Note: the PDK is modified. The flow below ran on IHP SG13G2 with a modified .lib file, in which the cells' delays, pin capacitances and power were randomly rescaled. The results are therefore not those of the original IHP SG13G2. The other PDK files (.lef, .gds, wire RC) are unchanged.

<file path="src/rtl/accel_frame_assembler.sv">
// accel_frame_assembler: packs an MPU-6050 burst-read byte stream into seven signed 16-bit words
module accel_frame_assembler #(
    parameter int FRAME_BYTES = 14,
    parameter int TIMEOUT_CYC = 4000
) (
    input  logic        clk_in,
    input  logic        reset,
    input  logic        frame_start,
    input  logic        byte_valid,
    input  logic [7:0]  byte_data,
    input  logic        byte_last,
    output logic        sample_valid,
    input  logic        sample_ready,
    output logic [15:0] accel_x,
    output logic [15:0] accel_y,
    output logic [15:0] accel_z,
    output logic [15:0] temp_raw,
    output logic [15:0] gyro_x,
    output logic [15:0] gyro_y,
    output logic [15:0] gyro_z,
    output logic        frame_err,
    output logic [1:0]  frame_err_code,
    output logic [7:0]  overrun_cnt,
    output logic        busy
);
    localparam int CW = $clog2(TIMEOUT_CYC + 1);

    typedef enum logic [1:0] {IDLE, COLLECT, DRAIN} state_t;

    state_t        state, state_nx;
    logic [3:0]    byte_idx, byte_idx_nx, cur_idx;
    logic [CW-1:0] idle_cnt, idle_cnt_nx;
    logic [7:0]    staging [14];
    logic [7:0]    frame   [14];
    logic          take, done, err;
    logic [1:0]    err_code;

    assign busy = (state != IDLE);

    // next state, byte position, inter-byte timer and frame outcome for this cycle
    always_comb begin
        state_nx    = state;
        byte_idx_nx = byte_idx;
        idle_cnt_nx = idle_cnt;
        cur_idx     = frame_start ? 4'd0 : byte_idx;
        take        = byte_valid && (frame_start || state == COLLECT);
        done        = 1'b0;
        err         = 1'b0;
        err_code    = 2'd0;
        if (frame_start) begin
            state_nx    = COLLECT;
            byte_idx_nx = 4'd0;
            idle_cnt_nx = '0;
            if (state == COLLECT) begin
                err      = 1'b1;
                err_code = 2'd1;
            end
        end else if (state == COLLECT && !byte_valid) begin
            if (idle_cnt == CW'(TIMEOUT_CYC - 1)) begin
                err      = 1'b1;
                err_code = 2'd3;
                state_nx = IDLE;
            end else begin
                idle_cnt_nx = idle_cnt + CW'(1);
            end
        end else if (state == DRAIN && byte_valid && byte_last) begin
            state_nx = IDLE;
        end
        if (take) begin
            idle_cnt_nx = '0;
            byte_idx_nx = cur_idx + 4'd1;
            if (cur_idx == 4'(FRAME_BYTES - 1)) begin
                if (byte_last) begin
                    done     = 1'b1;
                    state_nx = IDLE;
                end else begin
                    err      = 1'b1;
                    err_code = 2'd2;
                    state_nx = DRAIN;
                end
            end else if (byte_last) begin
                err      = 1'b1;
                err_code = 2'd1;
                state_nx = IDLE;
            end
        end
    end

    // staged bytes with the byte arriving this cycle merged in, so completion loads without delay
    always_comb begin
        for (int i = 0; i < 14; i++) begin
            frame[i] = (i >= FRAME_BYTES) ? 8'h00 :
                       (take && cur_idx == 4'(i)) ? byte_data : staging[i];
        end
    end

    // FSM state, byte index, timeout counter and staging buffer
    always_ff @(posedge clk_in) begin
        if (reset) begin
            state    <= IDLE;
            byte_idx <= 4'd0;
            idle_cnt <= '0;
            for (int i = 0; i < 14; i++) staging[i] <= 8'h00;
        end else begin
            state    <= state_nx;
            byte_idx <= byte_idx_nx;
            idle_cnt <= idle_cnt_nx;
            if (take) staging[cur_idx] <= byte_data;
        end
    end

    // output sample register, valid/ready handshake, overrun counter and error reporting
    always_ff @(posedge clk_in) begin
        if (reset) begin
            sample_valid   <= 1'b0;
            accel_x        <= 16'h0;
            accel_y        <= 16'h0;
            accel_z        <= 16'h0;
            temp_raw       <= 16'h0;
            gyro_x         <= 16'h0;
            gyro_y         <= 16'h0;
            gyro_z         <= 16'h0;
            frame_err      <= 1'b0;
            frame_err_code <= 2'd0;
            overrun_cnt    <= 8'h0;
        end else begin
            frame_err <= err;
            if (err) frame_err_code <= err_code;
            if (done && (!sample_valid || sample_ready)) begin
                sample_valid <= 1'b1;
                accel_x      <= {frame[0],  frame[1]};
                accel_y      <= {frame[2],  frame[3]};
                accel_z      <= {frame[4],  frame[5]};
                temp_raw     <= {frame[6],  frame[7]};
                gyro_x       <= {frame[8],  frame[9]};
                gyro_y       <= {frame[10], frame[11]};
                gyro_z       <= {frame[12], frame[13]};
            end else if (done) begin
                if (overrun_cnt != 8'hFF) overrun_cnt <= overrun_cnt + 8'd1;
            end else if (sample_ready) begin
                sample_valid <= 1'b0;
            end
        end
    end
endmodule

</file>
<file path="config.mk">
export PLATFORM = ihp-sg13g2
export DESIGN_NAME = accel_frame_assembler
export DESIGN_NICKNAME = d
export VERILOG_FILES = /design/src/rtl/accel_frame_assembler.sv
export SDC_FILE = /design/constraint.sdc
export NUM_CORES = 1
export LEC_CHECK = 0
export BUFFER_PORTS_ARGS = -buffer_cell sg13g2_buf_2
export CAP_MARGIN = 40
export CELL_PAD_IN_SITES_DETAIL_PLACEMENT = 1
export CELL_PAD_IN_SITES_GLOBAL_PLACEMENT = 2
export CORE_MARGIN = 20
export CORE_UTILIZATION = 43
export DETAILED_ROUTE_END_ITERATION = 10
export LIB_FILES = /design/modified/sg13g2_stdcell_typ_1p20V_25C.lib
export PLACE_DENSITY_LB_ADDON = 0.1
export REMOVE_ABC_BUFFERS = 1
export SLEW_MARGIN = 20
export SYNTH_ARGS = -nofsm -noshare
export SYNTH_HDL_FRONTEND = slang
export SYNTH_SLANG_ARGS = --single-unit
</file>
<file path="constraint.sdc">
create_clock -name clk_in -period 2.5 [get_ports clk_in]
set_input_delay 0.375 -clock clk_in [delete_from_list [all_inputs] [get_ports clk_in]]
set_output_delay 0.375 -clock clk_in [all_outputs]
set_load 0.005 [all_outputs]
</file>
<file path="ihp-sg13g2_excerpts/config.mk">
# Excerpt of ihp-sg13g2/config.mk
# The design's config.mk overrides what is set with ?=.
export DONT_USE_CELLS += \
sg13g2_lgcp_1 \
sg13g2_sighold \
sg13g2_slgcp_1 \
sg13g2_dfrbp_2
export IO_PLACER_V ?= Metal2
export IO_PLACER_H ?= Metal3
export MIN_ROUTING_LAYER    ?= Metal2
export MAX_ROUTING_LAYER    ?= Metal5
</file>
<file path="ihp-sg13g2_excerpts/tech.lef">
# Excerpt of ihp-sg13g2/lef/sg13g2_tech.lef
LAYER Metal1
  TYPE ROUTING ;
  DIRECTION HORIZONTAL ;
  PITCH 0.42 ;
  WIDTH 0.16 ;
END Metal1
LAYER Metal2
  TYPE ROUTING ;
  DIRECTION VERTICAL ;
  PITCH 0.48 ;
  WIDTH 0.20 ;
END Metal2
LAYER Metal3
  TYPE ROUTING ;
  DIRECTION HORIZONTAL ;
  PITCH 0.42 ;
  WIDTH 0.20 ;
END Metal3
LAYER Metal4
  TYPE ROUTING ;
  DIRECTION VERTICAL ;
  PITCH 0.48 ;
  WIDTH 0.20 ;
END Metal4
LAYER Metal5
  TYPE ROUTING ;
  DIRECTION HORIZONTAL ;
  PITCH 0.42 ;
  WIDTH 0.20 ;
END Metal5
# Excerpt of ihp-sg13g2/lef/sg13g2_stdcell.lef
SITE CoreSite
  CLASS CORE ;
  SIZE 0.48 BY 3.78 ;
END CoreSite
</file>
<file path="ihp-sg13g2_excerpts/setRC.tcl">
# Excerpt of ihp-sg13g2/setRC.tcl
# Resistance in kohm and capacitance in pF, per um of wire. Final timing uses extracted values instead.
set_layer_rc -layer Metal2 -resistance 2.53519E-03 -capacitance 1.69121E-04
set_layer_rc -layer Metal3 -resistance 1.54329E-03 -capacitance 1.82832E-04
set_layer_rc -layer Metal4 -resistance 6.31424E-04 -capacitance 1.66454E-04
set_layer_rc -layer Metal5 -resistance 6.84051E-04 -capacitance 8.57431E-05
set_wire_rc -signal -resistance 2.07259E-03 -capacitance 1.73072E-04
set_wire_rc -clock -resistance 2.48603E-03 -capacitance 1.44812E-04
</file>
<file path="ihp-sg13g2_excerpts/modified/cells.lib">
/* modified .lib (not the original values) */
/* Excerpt of the modified library that the flow read. It holds, for a selection of cell families,
   the type with the most instances after synthesis (run 1). Some cells of the worst setup path
   after synthesis (run 1) are included. Some of that path's arcs have their delay table, with only
   the index points near the path's slews and loads. The other tables are samples, cut to their
   first index points. Everything else is left out. */
/* /design/modified/sg13g2_stdcell_typ_1p20V_25C.lib (modified) */
library (sg13g2_stdcell_typ_1p20V_25C) {
  delay_model : table_lookup;
  capacitive_load_unit (1,pf);
  leakage_power_unit : "1pW";
  time_unit : "1ns";
  voltage_unit : "1V";
  input_threshold_pct_fall : 50;
  input_threshold_pct_rise : 50;
  nom_voltage : 1.2;
  output_threshold_pct_fall : 50;
  output_threshold_pct_rise : 50;
  slew_lower_threshold_pct_fall : 20;
  slew_lower_threshold_pct_rise : 20;
  slew_upper_threshold_pct_fall : 80;
  slew_upper_threshold_pct_rise : 80;
  power_lut_template (POWER_7x7ds1) {
    variable_1 : input_transition_time;
    variable_2 : total_output_net_capacitance;
  }
  lu_table_template (TIMING_DELAY_7x7ds1) {
    variable_1 : input_net_transition;
    variable_2 : total_output_net_capacitance;
  }
  power_lut_template (passive_POWER_7x1ds1) {
    variable_1 : input_transition_time;
  }
  cell (sg13g2_a21oi_1) {
    area : 9.072;
    cell_leakage_power : 263.297;
    pin (Y) {
      direction : "output";
      function : "!((A1*A2)+B1)";
      timing () {
        related_pin : "A1";
        timing_sense : negative_unate;
        timing_type : combinational;
        cell_rise (TIMING_DELAY_7x7ds1) {
          index_1 ("0.0186, 0.0966");
          index_2 ("0.001, 0.0234");
          values ( \
            "0.0389355, 0.148323", \
            "0.0602977, 0.175264" \
          );
        }
      }
    }
    pin (A1) {
      direction : "input";
      capacitance : 0.00277281;
    }
    pin (A2) {
      direction : "input";
      capacitance : 0.00280553;
    }
    pin (B1) {
      direction : "input";
      capacitance : 0.00264803;
    }
  }
  cell (sg13g2_and2_1) {
    area : 9.072;
    cell_leakage_power : 353.658;
    pin (X) {
      direction : "output";
      function : "(A*B)";
      timing () {
        related_pin : "A";
        timing_sense : positive_unate;
        timing_type : combinational;
        cell_rise (TIMING_DELAY_7x7ds1) {
          index_1 ("0.0186, 0.0966, 0.174");
          index_2 ("0.001, 0.0234, 0.039");
          values ( \
            "0.0656345, 0.133731, 0.176997", \
            "0.0975023, 0.166563, 0.209753", \
            "0.118415, 0.188293, 0.231708" \
          );
        }
      }
    }
    pin (A) {
      direction : "input";
      capacitance : 0.0020849;
    }
    pin (B) {
      direction : "input";
      capacitance : 0.00207962;
    }
  }
  cell (sg13g2_buf_1) {
    area : 7.2576;
    cell_leakage_power : 246.007;
    pin (X) {
      direction : "output";
      function : "A";
    }
    pin (A) {
      direction : "input";
      capacitance : 0.00199178;
    }
  }
  cell (sg13g2_buf_4) {
    area : 14.5152;
    pin (X) {
      direction : "output";
      function : "A";
      timing () {
        related_pin : "A";
        timing_sense : positive_unate;
        timing_type : combinational;
        cell_fall (TIMING_DELAY_7x7ds1) {
          index_1 ("0.0186, 0.0966");
          index_2 ("0.001, 0.0936, 0.156");
          values ( \
            "0.0905447, 0.183637, 0.234986", \
            "0.144775, 0.23933, 0.290906" \
          );
        }
      }
    }
    pin (A) {
      direction : "input";
      capacitance : 0.00325789;
    }
  }
  cell (sg13g2_dfrbpq_1) {
    area : 48.9888;
    cell_leakage_power : 627.935;
    pin (Q) {
      direction : "output";
      function : "IQ";
      timing () {
        related_pin : "CLK";
        timing_sense : non_unate;
        timing_type : rising_edge;
        cell_rise (TIMING_DELAY_7x7ds1) {
          index_1 ("0.0186, 0.0966, 0.174");
          index_2 ("0.001, 0.0234, 0.039");
          values ( \
            "0.215711, 0.305747, 0.365523", \
            "0.267559, 0.358389, 0.418325", \
            "0.302982, 0.393645, 0.453566" \
          );
        }
      }
    }
    pin (CLK) {
      direction : "input";
      capacitance : 0.00240962;
      internal_power () {
        rise_power (passive_POWER_7x1ds1) {
          index_1 ("0.0186, 0.0966, 0.174");
          values ( \
            "0.00972118, 0.00938124, 0.00940447" \
          );
        }
      }
    }
    pin (D) {
      direction : "input";
      capacitance : 0.00123507;
    }
    pin (RESET_B) {
      direction : "input";
      capacitance : 0.00442539;
    }
    ff (IQ,IQN) {
      clear : "RESET_B'";
      clocked_on : "CLK";
      next_state : "D";
    }
  }
  cell (sg13g2_inv_1) {
    area : 5.4432;
    cell_leakage_power : 84.4243;
    pin (Y) {
      direction : "output";
      function : "!(A)";
      timing () {
        related_pin : "A";
        timing_sense : negative_unate;
        timing_type : combinational;
        cell_rise (TIMING_DELAY_7x7ds1) {
          index_1 ("0.0186, 0.0966, 0.174");
          index_2 ("0.001, 0.0234, 0.039");
          values ( \
            "0.0215929, 0.0891417, 0.134544", \
            "0.0418251, 0.133748, 0.180959", \
            "0.0519323, 0.169082, 0.221799" \
          );
        }
      }
    }
    pin (A) {
      direction : "input";
      capacitance : 0.00278143;
    }
  }
  cell (sg13g2_mux2_1) {
    area : 18.144;
    cell_leakage_power : 556.726;
    pin (X) {
      direction : "output";
      function : "(!S*A0)+(S*A1)";
      timing () {
        related_pin : "A0";
        timing_sense : positive_unate;
        timing_type : combinational;
        cell_rise (TIMING_DELAY_7x7ds1) {
          index_1 ("0.0186, 0.0966, 0.174");
          index_2 ("0.001, 0.0234, 0.039");
          values ( \
            "0.101091, 0.191455, 0.248255", \
            "0.146533, 0.237323, 0.294246", \
            "0.177456, 0.269389, 0.326495" \
          );
        }
      }
      internal_power () {
        related_pin : "S";
        rise_power (POWER_7x7ds1) {
          index_1 ("0.0186, 0.0966");
          index_2 ("0.001, 0.0234");
          values ( \
            "0.00807833, 0.00841706", \
            "0.00799703, 0.00831859" \
          );
        }
      }
    }
    pin (A0) {
      direction : "input";
      capacitance : 0.00297519;
    }
    pin (A1) {
      direction : "input";
      capacitance : 0.00308653;
    }
    pin (S) {
      direction : "input";
      capacitance : 0.00540383;
    }
  }
  cell (sg13g2_nand2_1) {
    area : 7.2576;
    cell_leakage_power : 148.679;
    pin (Y) {
      direction : "output";
      function : "!(A*B)";
      timing () {
        related_pin : "B";
        timing_sense : negative_unate;
        timing_type : combinational;
        cell_fall (TIMING_DELAY_7x7ds1) {
          index_1 ("0.0186, 0.0966");
          index_2 ("0.001, 0.0234, 0.039");
          values ( \
            "0.0336585, 0.123048, 0.184185", \
            "0.0573066, 0.158458, 0.220347" \
          );
        }
      }
      internal_power () {
        related_pin : "B";
        rise_power (POWER_7x7ds1) {
          index_1 ("0.0186, 0.0966");
          index_2 ("0.001, 0.0234");
          values ( \
            "0.00182224, 0.00196007", \
            "0.00167973, 0.0018329" \
          );
        }
      }
    }
    pin (A) {
      direction : "input";
      capacitance : 0.00282821;
    }
    pin (B) {
      direction : "input";
      capacitance : 0.00291856;
    }
  }
  cell (sg13g2_nand3b_1) {
    area : 12.7008;
    pin (Y) {
      direction : "output";
      function : "!(!A_N*B*C)";
      timing () {
        related_pin : "A_N";
        timing_sense : positive_unate;
        timing_type : combinational;
        cell_fall (TIMING_DELAY_7x7ds1) {
          index_1 ("0.0186, 0.0966");
          index_2 ("0.001, 0.0234");
          values ( \
            "0.0731022, 0.205495", \
            "0.103401, 0.235812" \
          );
        }
      }
    }
    pin (A_N) {
      direction : "input";
      capacitance : 0.00217811;
    }
    pin (B) {
      direction : "input";
      capacitance : 0.00291363;
    }
    pin (C) {
      direction : "input";
      capacitance : 0.00293004;
    }
  }
  cell (sg13g2_nor2b_1) {
    area : 9.072;
    cell_leakage_power : 211.018;
    pin (Y) {
      direction : "output";
      function : "!(A+!B_N)";
    }
    pin (A) {
      direction : "input";
      capacitance : 0.00301118;
    }
    pin (B_N) {
      direction : "input";
      capacitance : 0.00233391;
    }
  }
  cell (sg13g2_nor3_2) {
    area : 16.3296;
    pin (Y) {
      direction : "output";
      function : "!(A+B+C)";
      timing () {
        related_pin : "B";
        timing_sense : negative_unate;
        timing_type : combinational;
        cell_rise (TIMING_DELAY_7x7ds1) {
          index_1 ("0.0186, 0.0966");
          index_2 ("0.001, 0.0468");
          values ( \
            "0.0815189, 0.339438", \
            "0.112447, 0.376095" \
          );
        }
      }
    }
    pin (A) {
      direction : "input";
      capacitance : 0.00593248;
    }
    pin (B) {
      direction : "input";
      capacitance : 0.00592435;
    }
    pin (C) {
      direction : "input";
      capacitance : 0.00573901;
    }
  }
  cell (sg13g2_o21ai_1) {
    area : 9.072;
    cell_leakage_power : 291.272;
    pin (Y) {
      direction : "output";
      function : "!((A1+A2)*B1)";
      timing () {
        related_pin : "A1";
        timing_sense : negative_unate;
        timing_type : combinational;
        cell_rise (TIMING_DELAY_7x7ds1) {
          index_1 ("0.0186, 0.0966, 0.174");
          index_2 ("0.001, 0.0234, 0.039");
          values ( \
            "0.0802098, 0.268352, 0.397181", \
            "0.114418, 0.307238, 0.436406", \
            "0.136661, 0.340518, 0.470159" \
          );
        }
      }
    }
    pin (A1) {
      direction : "input";
      capacitance : 0.00306811;
    }
    pin (A2) {
      direction : "input";
      capacitance : 0.00303995;
    }
    pin (B1) {
      direction : "input";
      capacitance : 0.00292076;
    }
  }
  cell (sg13g2_or3_1) {
    area : 12.7008;
    cell_leakage_power : 159.719;
    pin (X) {
      direction : "output";
      function : "(A+B+C)";
      timing () {
        related_pin : "C";
        timing_sense : positive_unate;
        timing_type : combinational;
        cell_fall (TIMING_DELAY_7x7ds1) {
          index_1 ("0.0186, 0.0966");
          index_2 ("0.001, 0.0234");
          values ( \
            "0.118272, 0.196728", \
            "0.14837, 0.22751" \
          );
        }
      }
    }
    pin (A) {
      direction : "input";
      capacitance : 0.00274988;
    }
    pin (B) {
      direction : "input";
      capacitance : 0.00267929;
    }
    pin (C) {
      direction : "input";
      capacitance : 0.00254726;
    }
  }
  cell (sg13g2_tiehi) {
    area : 7.2576;
    cell_leakage_power : 74.9053;
    pin (L_HI) {
      direction : "output";
      function : "1";
    }
  }
  cell (sg13g2_xnor2_1) {
    area : 14.5152;
    cell_leakage_power : 492.761;
    pin (Y) {
      direction : "output";
      function : "!(A^B)";
      timing () {
        related_pin : "A";
        timing_sense : non_unate;
        timing_type : combinational;
        cell_rise (TIMING_DELAY_7x7ds1) {
          index_1 ("0.0186, 0.0966");
          index_2 ("0.001, 0.0234");
          values ( \
            "0.070171, 0.240475", \
            "0.1057, 0.281972" \
          );
        }
      }
    }
    pin (A) {
      direction : "input";
      capacitance : 0.00528448;
    }
    pin (B) {
      direction : "input";
      capacitance : 0.00478301;
    }
  }
}
</file>
Results with the modified .lib:
Use of the excerpt's cells after synthesis (run 1)
{"cell_type": "dfrbpq_1", "count": 254, "area_um2": 12443.2}
{"cell_type": "nand2_1", "count": 251, "area_um2": 1821.7}
{"cell_type": "a21oi_1", "count": 136, "area_um2": 1233.8}
{"cell_type": "nor2b_1", "count": 83, "area_um2": 753.0}
{"cell_type": "mux2_1", "count": 75, "area_um2": 1360.8}
{"cell_type": "buf_1", "count": 44, "area_um2": 319.3}
{"cell_type": "o21ai_1", "count": 40, "area_um2": 362.9}
{"cell_type": "inv_1", "count": 27, "area_um2": 147.0}
{"cell_type": "buf_4", "count": 19, "area_um2": 275.8}
{"cell_type": "and2_1", "count": 15, "area_um2": 136.1}
{"cell_type": "xnor2_1", "count": 6, "area_um2": 87.1}
{"cell_type": "or3_1", "count": 6, "area_um2": 76.2}
{"cell_type": "nand3b_1", "count": 5, "area_um2": 63.5}
{"cell_type": "nor3_2", "count": 2, "area_um2": 32.7}
{"cell_type": "tiehi", "count": 1, "area_um2": 7.3}
{"cell_type": "types not in the excerpt (17)", "count": 146, "area_um2": 1650.8}
{"cell_type": "all cells", "count": 1110, "area_um2": 20770.9}

Worst setup path after synthesis (run 1), arc by arc
OpenSTA, ideal clock, no wires.
{"block": "synth_path_start", "path_kind": "in2reg", "input_arrival_ns": 0.3750}
{"cell_type": "buf_4", "pins": "A -> X", "edge_in_out": "fall -> fall", "input_transition_ns": 0.0000, "load_cap_pF": 0.0134, "arc_delay_ns": 0.0900}
{"cell_type": "nand3b_1", "pins": "A_N -> Y", "edge_in_out": "fall -> fall", "input_transition_ns": 0.0360, "load_cap_pF": 0.0054, "arc_delay_ns": 0.1057}
{"cell_type": "or3_1", "pins": "C -> X", "edge_in_out": "fall -> fall", "input_transition_ns": 0.0752, "load_cap_pF": 0.0031, "arc_delay_ns": 0.1476}
{"cell_type": "buf_4", "pins": "A -> X", "edge_in_out": "fall -> fall", "input_transition_ns": 0.0368, "load_cap_pF": 0.0316, "arc_delay_ns": 0.1340}
{"cell_type": "nor3_2", "pins": "B -> Y", "edge_in_out": "fall -> rise", "input_transition_ns": 0.0567, "load_cap_pF": 0.0124, "arc_delay_ns": 0.1612}
{"cell_type": "buf_8", "pins": "A -> X", "edge_in_out": "rise -> rise", "input_transition_ns": 0.1507, "load_cap_pF": 0.0724, "arc_delay_ns": 0.2027}
{"cell_type": "buf_4", "pins": "A -> X", "edge_in_out": "rise -> rise", "input_transition_ns": 0.0777, "load_cap_pF": 0.0303, "arc_delay_ns": 0.1837}
{"cell_type": "nand2_1", "pins": "B -> Y", "edge_in_out": "rise -> fall", "input_transition_ns": 0.0709, "load_cap_pF": 0.0028, "arc_delay_ns": 0.0573}
{"cell_type": "a21oi_1", "pins": "A1 -> Y", "edge_in_out": "fall -> rise", "input_transition_ns": 0.0329, "load_cap_pF": 0.0012, "arc_delay_ns": 0.0440}
{"block": "synth_path_end", "t_arrival_ns": 1.5013, "required_time_ns": 2.3283, "setup_slack_ns": 0.8270}

Results with the modified .lib:
==> results of run 1 <==
==> worst min-delay path by stage <==
stage                         startpoint  cells after the start           to
after CTS                      byte_last                      3     state[0]
after detailed placement  staging[12][1]                      2    gyro_z[9]
final                          byte_last                      3     state[0]
after global routing           byte_last                      3     state[0]
after global placement     staging[2][2]                      2  accel_y[10]
after floorplan            staging[1][0]                      2   accel_x[0]
==> cells in the mapped netlist <==
cell and count:
buf_1 44, nand3_1 13, nand4_1 5, inv_1 27, mux2_1 75, nor4_2 4
nand2b_1 7, nor3_2 2, xor2_1 5, or2_1 3, tiehi 1, or3_1 6
nand2_1 251, nand3b_1 5, nor2b_2 1, nor2_1 37, a21o_1 5, buf_2 16
and2_1 15, and3_1 1, and4_1 2, a22oi_1 8, buf_8 16, dfrbpq_1 254
o21ai_1 40, buf_4 19, nor4_1 4, xnor2_1 6, nor2b_1 83, a21oi_1 136
a221oi_1 3, nor3_1 16
==> through the flow <==
| stage | TNS, ns | std cells |
|---|---|---|
| after floorplan | -106.40 | 1268 |
| after global placement | 0 | 1522 |
| after detailed placement | 0 | 1522 |
| after CTS | 0 | 1564 |
| after global routing | 0 | 1564 |
| final | 0 | 1564 |
==> cells by family (layout without fill, tap and decap cells) <==
logic type / Yosys count / after routing / share of synthesized area, %
multiplexers: 75 / 75 / 6.55
other: 1 / 254 / 0.0349
buffers and inverters: 122 / 323 / 6.09
XOR/XNOR: 11 / 11 / 0.769
flip-flops: 254 / 254 / 59.9
AND/OR/NAND/NOR: 455 / 455 / 18.0
AO/OA/AOI/OAI: 192 / 192 / 8.62
==> area by class of cell <==
type                            instances  area (um^2)
Clock inverter                          1         7.26
Clock buffer                           41         1660
Timing Repair Buffer                  254         2290
Multi-Input combinational cell        733         7060
Inverter                               27          147
Fill cell                            3104        21800
Tie cell                              254         1840
Sequential cell                       254        12400
==> metal layers <==
layer	up-vias	GRT usage, %	wire (um)
Metal4	0	0	233
Metal2	3601	20.3	22800
Metal3	44	12.7	18100
Metal5	-	0	0
Metal1	4520	-	-
==> registers in the layout, indices dropped and copies added (netlist names), 2 cells and up <==
| signal | flops |
|---|---|
| gyro_z | 16 |
| gyro_y | 16 |
| accel_z | 16 |
| gyro_x | 16 |
| state | 2 |
| idle_cnt | 12 |
| byte_idx | 4 |
| accel_x | 16 |
| accel_y | 16 |
| temp_raw | 16 |
| frame_err_code | 2 |
| staging | 112 |
| overrun_cnt | 8 |
==> power by group through the flow <==
stage	logic (mW)	clock network, mW	registers [mW]
after global placement	0.182	0	4.91
after floorplan	0.0686	0	4.91
after CTS	0.185	3.73	4.85
after global routing	0.218	3.87	4.85
after detailed placement	0.184	0	4.91
final	0.188	3.68	4.85
==> worst reg2reg max path, stage by stage (launching register included) <==
cell	delay, ns
dfrbpq_1	0.33
nor2b_2	0.22
o21ai_1	0.24
nor4_2	0.24
nor2b_1	0.24
buf_2	0.31
mux2_1	0.27
==> metrics.yaml, run 1 <==
detailed_routing:
  dr.pass1.iters: 7
  drc: 0
  routed-via-count: 8165
  routed_wl_um: 41100
  drt_iter0_drc: 284
  ant_nets: 0
  via_per_inst: 5.22
  wl_per_cell_um: 26.3
setup_path:
  crit_type: "flop to flop"
  critPathCapture: "staging[12][5]"
  cpMaxStageDelayCell: "dfrbpq_1"
  r2r_setup_slack_ns: 0.47
  cp_num_buf_inv: 1
  start_kind: "flop"
  end_kind: "flop"
  arrival_ns: 2.30
  rr_worst_depth: 6
  startpoint: "state[0]"
  path_max_fanout: 8
  cp_cell_sequence: "nor2b_2, o21ai_1, nor4_2, nor2b_1, buf_2, mux2_1"
  critical_path.max_stage_delay_ns: 0.33
  r2r-end: "staging[12][5]"
  required_ns: 2.77
  rr_startpoint: "state[0]"
  cp.depth: 6
  critPathTopFamily: "simple AND/OR/NAND/NOR gates"
clocking:
  cts_tree: "done"
  path_clk_slew_ns: 0.04
  cts_max_level: 3
  numCtsBuffers: 41
  cts_setup_buffers: 0
  ctsHoldBuffers: 0
  cts.sinks: 254
  cts_root_buffer: "buf_8"
  clockBufferDepth: 3
  ctsResizeCount: 0
  insertion_delay_ns: 0.45
final_layout:
  final_cell_mix: "dfrbpq_1, tiehi, nand2_1, buf_2, a21oi_1"
  area_delta_synth_final_pct: 22.5
  nNetsFinal: 1579
  n_antenna_cell: 0
  final_util_pct: 53.9
  design_area_mm2: 0.0255
  layout-drive-gt1-share_pct: 13.4
sta:
  drv_fanout: 0
  timing.hold.ws_ns: 0.225
  relSlewSlack_pct: 80.6
  fmax_ghz: 0.493
  worst_pin_slew_ns: 0.485
  skew_ns: 0.00857
  hold_viol: 0
  maxSlewViolCount: 0
  layout_min_cycle_time_ns: 2.03
  finalSetupViolations: 0
  min_period_over_period_pct: 81.1
  rsz0062_at_grt: "false"
  setup_slack_ns: 0.472
floorplanning:
  start_util_pct: 43.9
  num_io_pins: 139
  nWellTaps: 0
  coreArea_mm2: 0.0473
  dieArea_mm2: 0.0675
  num_rows: 57
  die_w_um: 260
  die-height_um: 260
global_routing:
  grt.total_usage_pct: 8.05
  first_global_vias: 9066
  grt_max_degree: 9
  antenna_found_initial: 0
  grt_pass1_wl_um: 64200
  grt-ovfl-total: 0
synthesis:
  yosys.area.top_type: "dfrbpq_1"
  synth.area.top_cells: "dfrbpq_1, nand2_1, mux2_1"
  yosysUniqueCellTypes: 32
  yosys_warnings: 1
  syn_inst: 1110
  synth_top_area_share_pct: 59.9
  syn_area_mm2: 0.0208
  synth_seq_cells: 254
  syn_area_per_cell_um2: 18.7
  yosysSeqAreaShare_pct: 59.9
pwr:
  power.static_leakage_nw: 1880
  power_mw: 8.72
  clockPowerShare_pct: 42.2
  switchingPower_mw: 1.21
  p_seq_share_pct: 55.6
  switching_share_pct: 13.9
  powerDensity_mw_per_mm2: 343
  peakVddDrop_v: 0.0177
  intPower_mw: 7.51
  combPwrFrac_pct: 2.2
placement:
  io_buffer_count: 138
  preCtsSetupSlack_ns: 0.381
  gp_congestion: 0.521
  dpl_cell_area_mm2: 0.0238
  dp_hpwl_um: 31800
outcome:
  status: "finished clean"
hold_path:
  min_path_type: "input port to flop"
flow_run:
  cap_violations: 0
Power figures use the tool's default switching activity.
==> inputs of run 2 (changes only) <==
--- a/config.mk
+++ b/config.mk
@@ -5,12 +5,13 @@
 export SDC_FILE = /design/constraint.sdc
 export NUM_CORES = 1
 export LEC_CHECK = 0
+export ABC_AREA = 1
 export BUFFER_PORTS_ARGS = -buffer_cell sg13g2_buf_2
 export CAP_MARGIN = 40
 export CELL_PAD_IN_SITES_DETAIL_PLACEMENT = 1
 export CELL_PAD_IN_SITES_GLOBAL_PLACEMENT = 2
 export CORE_MARGIN = 20
-export CORE_UTILIZATION = 43
+export CORE_UTILIZATION = 36
 export DETAILED_ROUTE_END_ITERATION = 10
 export LIB_FILES = /design/modified/sg13g2_stdcell_typ_1p20V_25C.lib
 export PLACE_DENSITY_LB_ADDON = 0.1
==> constraint.sdc (replaced) <==
create_clock -name clk_in -period 1.7 [get_ports clk_in]
set_input_delay 0.255 -clock clk_in [delete_from_list [all_inputs] [get_ports clk_in]]
set_output_delay 0.255 -clock clk_in [all_outputs]
set_load 0.005 [all_outputs]
Results with the modified .lib:
==> run 2 against run 1 <==
Utilization is 8.4 points lower. Area after synthesis is 6.0% higher. Hold slack worse by 0.17 ns. Non-clock buffer count is 19 higher. First-iteration DRC count is 1.4% higher. Critical path type unchanged. Largest cell class unchanged. Largest power group unchanged. Highest routed layer unchanged.
==> metrics.yaml, run 2 <==
outcome:
  status: "finished clean"  # unchanged
global_routing:
  first_global_vias: 10040  # was 9066
  grt_max_degree: 9  # unchanged
  grt_pass1_wl_um: 68900  # was 64200 um
  grt.total_usage_pct: 7.19  # was 8.05%
  grt-ovfl-total: 0  # unchanged
  antenna_found_initial: 0  # unchanged
floorplanning:
  num_rows: 64  # was 57
  coreArea_mm2: 0.0597  # was 0.0473 mm^2
  die_w_um: 287  # was 260 um
  dieArea_mm2: 0.0825  # was 0.0675 mm^2
  die-height_um: 287  # was 260 um
  nWellTaps: 0  # unchanged
  num_io_pins: 139  # unchanged
  start_util_pct: 36.9  # was 43.9%
clocking:
  cts_max_level: 3  # unchanged
  cts_tree: "done"  # unchanged
  ctsHoldBuffers: 0  # unchanged
  clockBufferDepth: 3  # unchanged
  path_clk_slew_ns: 0.04  # about the same
  cts.sinks: 254  # unchanged
  numCtsBuffers: 41  # unchanged
  insertion_delay_ns: 0.45  # about the same
  cts_setup_buffers: 0  # unchanged
  cts_root_buffer: "buf_8"  # unchanged
synthesis:
  yosys.area_share.simple_pct: 29.1  # was 18.0%
  synth_seq_cells: 254  # unchanged
  yosys.area_share.xor_xnor_pct: 0  # was 0.769%
  ys.flop_type: "dfrbpq_1"  # unchanged
  synthMuxAreaShare_pct: 0  # was 6.55%
  syn_area_mm2: 0.0220  # was 0.0208 mm^2
  synth_comb_area_leader: "simple AND/OR/NAND/NOR gates"  # unchanged
  synth_compound_area_share_pct: 4.08  # was 8.62%
  yosys_warnings: 1  # unchanged
  synth.area.top_cells: "dfrbpq_1, nand2_1, nand3_1"  # was dfrbpq_1, nand2_1, mux2_1
  yosysSeqAreaShare_pct: 56.5  # was 59.9%
  synth_common_cells: "nand2_1, dfrbpq_1, inv_1"  # was dfrbpq_1, nand2_1, a21oi_1
  yosysMostFrequentCell: "nand2_1"  # was dfrbpq_1
  syn_area_per_cell_um2: 17.0  # was 18.7 um^2
  synth_top_area_share_pct: 56.5  # was 59.9%
  yosysUniqueCellTypes: 26  # was 32
  syn_inst: 1292  # was 1110
  yosys.area.top_type: "dfrbpq_1"  # unchanged
placement:
  dp_hpwl_um: 34600  # was 31800 um
  gp_congestion: 0.497  # was 0.521
  io_buffer_count: 138  # unchanged
setup_path:
  arrival_ns: 1.85  # was 2.30 ns
  crit_type: "flop to flop"  # unchanged
  start_kind: "flop"  # unchanged
  end_kind: "flop"  # unchanged
  required_ns: 1.98  # was 2.77 ns
  path_max_fanout: 8  # unchanged
sta:
  skew_ns: 0.00883  # was 0.00857 ns
  rsz0062_at_grt: "true"  # was false
  layout_min_cycle_time_ns: 1.57  # was 2.03 ns
  drv_fanout: 0  # unchanged
  maxSlewViolCount: 0  # unchanged
  min_period_over_period_pct: 92.4  # was 81.1%
  finalSetupViolations: 0  # unchanged
  worst_pin_slew_ns: 0.482  # was 0.485 ns
  hold_viol: 0  # unchanged
  relSlewSlack_pct: 80.8  # was 80.6%
  timing.hold.ws_ns: 0.0569  # was 0.225 ns
  fmax_ghz: 0.636  # was 0.493 GHz
final_layout:
  largest_register: "staging"  # unchanged
  fillers: 4128  # was 3104
  layout-drive-gt1-share_pct: 20.1  # was 13.4%
  largest_register_ffs: 112  # unchanged
  final_common_cell: "nand2_1"
  final_util_pct: 45.5  # was 53.9%
  area_delta_synth_final_pct: 23.2  # was 22.5%
  seqCellArea_mm2: 0.0124  # about the same
  multiInputGateArea_mm2: 0.00731  # was 0.00706 mm^2
  final_cell_mix: "nand2_1, tiehi, dfrbpq_1, inv_1, buf_2"  # was dfrbpq_1, tiehi, nand2_1, buf_2, a21oi_1
  n_antenna_cell: 0  # unchanged
  nNetsFinal: 1811  # was 1579
detailed_routing:
  dr.pass1.iters: 4  # was 7
  routed-via-count: 8915  # was 8165
  wl_per_cell_um: 25.0  # was 26.3 um
  ant_nets: 0  # unchanged
  drc: 0  # unchanged
  via_per_inst: 4.96  # was 5.22
  routed_wl_um: 44900  # was 41100 um
  drt_iter0_drc: 288  # was 284
hold_path:
  min_path_type: "input port to flop"  # unchanged
pwr:
  power_mw: 12.9  # was 8.72 mW
  powerDensity_mw_per_mm2: 475  # was 343 mW/mm^2
  peakVddDrop_v: 0.0121  # was 0.0177 V
  power.static_leakage_nw: 2770  # was 1880 nW
flow_run:
  cap_violations: 0  # unchanged
-- run 2: final cells by class --
cell class | instances | share of cell area [%]
Clock inverter | 1 | 0.0268
Clock buffer | 41 | 6.13
Sequential cell | 254 | 45.9
Tie cell | 254 | 6.79
Multi-Input combinational cell | 801 | 26.9
Inverter | 172 | 3.57
Timing Repair Buffer | 273 | 10.7
-- run 2: final timing paths --
check | from | to | slack (ns) | cells past startpoint
worst min-delay path | byte_data[5] | staging[8][5] | 0.06 | 3
worst min register to register | idle_cnt[1] | idle_cnt[1] | 0.36 | 2
worst max register to register | byte_idx[2] | staging[6][6] | 0.13 | 8
worst max-delay path | byte_idx[2] | staging[6][6] | 0.13 | 8
-- run 2: metal layers --
| layer | global-route usage (%) | wire, um |
|---|---|---|
| Metal2 | 17.0 | 24000 |
| Metal3 | 12.2 | 20700 |
| Metal4 | 0 | 164 |
| Metal5 | 0 | 0 |
-- run 2: cells by family after synthesis --
family / after synthesis
AOI/OAI and AO/OA: 97
other: 1
and+or+nand+nor: 704
DFF: 254
buffers and inverters: 236
-- run 2: per-stage QoR --
stage	worst slack [ns]	setup TNS [ns]	cells	area [um^2]
final	0.129	0	1796	27100
after global routing	-0.00391	-0.00523	1796	27100
after CTS	0.0297	0	1796	27100
after detailed placement	-0.181	-3.76	1754	25400
after global placement	-0.0322	-0.180	1752	25400
after floorplan	-2.32	-360.07	1481	22600
-- run 2: power breakdown --
group | switching (mW) | total, mW | internal, mW
clock | 1.61 | 5.46 | 3.85
sequential | 0.00815 | 7.14 | 7.13
combinational | 0.218 | 0.303 | 0.0852
total | 1.83 | 12.9 | 11.1
-- run 2: critical path: stages (launching register included) --
cell,delay [ns]
dfrbpq_1,0.28
inv_1,0.05
nor2_1,0.12
inv_1,0.10
nor2_2,0.20
nor2b_1,0.32
buf_8,0.23
nand2_1,0.05
nand2_1,0.05
-- run 2: timing repair --
item | CTS | global route
gates cloned | 0 | 0
setup endpoints to repair | 8 | 65
endpoints found under the hold margin | 0 | 0
resized for setup | 1 | 7
pin swaps | 0 | 2
==> inputs of run 3 (changes only) <==
--- a/config.mk
+++ b/config.mk
@@ -11,7 +11,7 @@
 export CELL_PAD_IN_SITES_DETAIL_PLACEMENT = 1
 export CELL_PAD_IN_SITES_GLOBAL_PLACEMENT = 2
 export CORE_MARGIN = 20
-export CORE_UTILIZATION = 36
+export CORE_UTILIZATION = 43
 export DETAILED_ROUTE_END_ITERATION = 10
 export LIB_FILES = /design/modified/sg13g2_stdcell_typ_1p20V_25C.lib
 export PLACE_DENSITY_LB_ADDON = 0.1
==> constraint.sdc (replaced) <==
create_clock -name clk_in -period 1.9 [get_ports clk_in]
set_input_delay 0.285 -clock clk_in [delete_from_list [all_inputs] [get_ports clk_in]]
set_output_delay 0.285 -clock clk_in [all_outputs]
set_load 0.005 [all_outputs]
Results with the modified .lib:
==> run 3 against run 2 <==
Total power fell by 11%. Sequential share of layout area increased by 0.56 points. Non-clock buffer count down 20. Utilization rose by 7.7 points. Worst setup slack improved by 0.016 ns. Global-route usage grew 0.86 points. Sequential power decreased by 11%. Cell count decreased by 1.1%. First-iteration DRC count fell by 14%. Clock power is 11% lower. Sequential cell count did not move. Via count decreased by 1.5%.
==> metrics.yaml, run 3 (same netlist as run 2, synthesis figures left out) <==
final_layout:
  area_delta_synth_final_pct: 21.7  # was 23.2%
  layoutNonFillerInstCount: 1776  # was 1796
  nNetsFinal: 1791  # was 1811
  final_util_pct: 53.1  # was 45.5%
  largest_register: "staging"  # unchanged
  n_antenna_cell: 0  # unchanged
  final_cell_mix: "nand2_1, dfrbpq_1, tiehi, inv_1, nand3_1"  # was nand2_1, tiehi, dfrbpq_1, inv_1, buf_2
  largest_register_ffs: 112  # unchanged
  final_common_cell: "nand2_1"  # unchanged
  layout-drive-gt1-share_pct: 19.3  # was 20.1%
clocking:
  cts_root_buffer: "buf_8"  # unchanged
  ctsHoldBuffers: 0  # unchanged
  insertion_delay_ns: 0.44  # was 0.45 ns
  path_clk_slew_ns: 0.04  # about the same
  cts.sinks: 254  # unchanged
  cts_max_level: 3  # unchanged
  cts_setup_buffers: 0  # unchanged
  cts_tree: "done"  # unchanged
  numCtsBuffers: 41  # unchanged
  clockBufferDepth: 3  # unchanged
placement:
  placedCellCount: 1734  # was 1754
  dp_hpwl_um: 33000  # was 34600 um
  preCtsSetupSlack_ns: 0.0374  # was -0.181 ns
  gp_congestion: 0.512  # was 0.497
  io_buffer_count: 138  # unchanged
setup_path:
  cpMaxStageDelayCell: "nor2b_1"  # unchanged
  critical_path.max_stage_delay_ns: 0.34  # was 0.32 ns
  crit_type: "flop to flop"  # unchanged
  crit_path_frequent_cell: "nand2_1"
  arrival_ns: 2.03  # was 1.85 ns
  cp_cell_sequence: "inv_2, nand2_1, a21oi_2, nand2_1, inv_2, nand3_1, nor2b_1, nor2_2, nand2_1, nand2_1"  # was inv_1, nor2_1, inv_1, nor2_2, nor2b_1, buf_8, nand2_1, nand2_1
  path_max_fanout: 8  # unchanged
  start_kind: "flop"  # unchanged
  required_ns: 2.17  # was 1.98 ns
  cp_num_buf_inv: 2  # was 3
  critPathTopFamily: "simple AND/OR/NAND/NOR gates"  # unchanged
  end_kind: "flop"  # unchanged
floorplanning:
  start_util_pct: 43.7  # was 36.9%
  coreArea_mm2: 0.0504  # was 0.0597 mm^2
  nWellTaps: 0  # unchanged
  dieArea_mm2: 0.0709  # was 0.0825 mm^2
  num_io_pins: 139  # unchanged
  num_rows: 59  # was 64
  die_w_um: 266  # was 287 um
  die-height_um: 266  # was 287 um
detailed_routing:
  ant_nets: 0  # unchanged
  wl_per_cell_um: 24.2  # was 25.0 um
  drc: 0  # unchanged
  dr.pass1.iters: 4  # unchanged
  drt_iter0_drc: 249  # was 288
  routed-via-count: 8782  # was 8915
  routed_wl_um: 43000  # was 44900 um
  via_per_inst: 4.94  # was 4.96
sta:
  skew_ns: 0.0131  # was 0.00883 ns
  setup_slack_ns: 0.145  # was 0.129 ns
  hold_viol: 0  # unchanged
  finalSetupViolations: 0  # unchanged
  drv_fanout: 0  # unchanged
  maxSlewViolCount: 0  # unchanged
  fmax_ghz: 0.570  # was 0.636 GHz
  rsz0062_at_grt: "false"  # was true
  layout_min_cycle_time_ns: 1.76  # was 1.57 ns
  relSlewSlack_pct: 86.1  # was 80.8%
  min_period_over_period_pct: 92.4  # about the same
  worst_pin_slew_ns: 0.348  # was 0.482 ns
  timing.hold.ws_ns: 0.123  # was 0.0569 ns
outcome:
  status: "finished clean"  # unchanged
global_routing:
  grt-ovfl-total: 0  # unchanged
  grt_pass1_wl_um: 67100  # was 68900 um
  grt_max_degree: 9  # unchanged
  first_global_vias: 9927  # was 10.0k
  antenna_found_initial: 0  # unchanged
  grt.total_usage_pct: 8.06  # was 7.19%
pwr:
  powerDensity_mw_per_mm2: 430  # was 475 mW/mm^2
  peakVddDrop_v: 0.0122  # was 0.0121 V
  power_mw: 11.5  # was 12.9 mW
  power.static_leakage_nw: 2040  # was 2770 nW
flow_run:
  cap_violations: 0  # unchanged
hold_path:
  min_path_type: "input port to flop"  # unchanged
## run 3: cell count changes in the layout (fill, tap and decap cells not counted), moves of 2 or more
cell | previous run | this run
dfrbpq_2 | 2 | 0
buf_1 | 73 | 68
buf_8 | 44 | 36
buf_2 | 163 | 158
dfrbpq_1 | 252 | 254
## run 3: timing repair
action,CTS,global route
setup endpoints to repair,0,14
endpoints found under the hold margin,0,0
resized for setup,0,2
## run 3: through the flow
step	cell area (um^2)	setup TNS, ns
floorplan	22600	-319.18
global placement	25100	0
detailed placement	25100	0
CTS	26800	0
global route	26800	0
finish	26800	0
## run 3: routing by layer
metal   vias to the layer above  global-route usage (%)  routed length, um
Metal3                       33                    13.2              19100
Metal4                        0                       0                235
Metal5                        -                       0                  0
Metal1                     4924                       -                  -
Metal2                     3825                    19.6              23700
## run 3: final cells by class
cell class	instances	area (um^2)
clock buffers	41	1660
clock inverters	1	7.26
fillers	3410	23600
inverters	172	969
multi-input cells	801	7300
flip-flops and latches	254	12400
tie cells	254	1840
repair buffers	253	2560
## run 3: worst reg2reg max path, delay by kind of cell (launching register included)
kind,cells,stage delay (ns)
AND/OR/NAND/NOR,7,1.08
buffers and inverters,2,0.11
AO/OA/AOI/OAI,1,0.14
flip-flops,1,0.26
## run 3: power breakdown
| part | switching (mW) | internal [mW] | total, mW |
|---|---|---|---|
| Clock | 1.43 | 3.44 | 4.87 |
| Sequential | 0.00751 | 6.38 | 6.38 |
| Combinational | 0.193 | 0.0735 | 0.267 |
## run 3: path summary, 6_finish.rpt
path	cells after the start	start	slack, ns	to
min reg2reg	2	idle_cnt[1]	0.36	idle_cnt[1]
max reg2reg	10	state[1]	0.14	staging[10][4]
min	3	byte_data[1]	0.12	staging[0][1]
max	10	state[1]	0.14	staging[10][4]
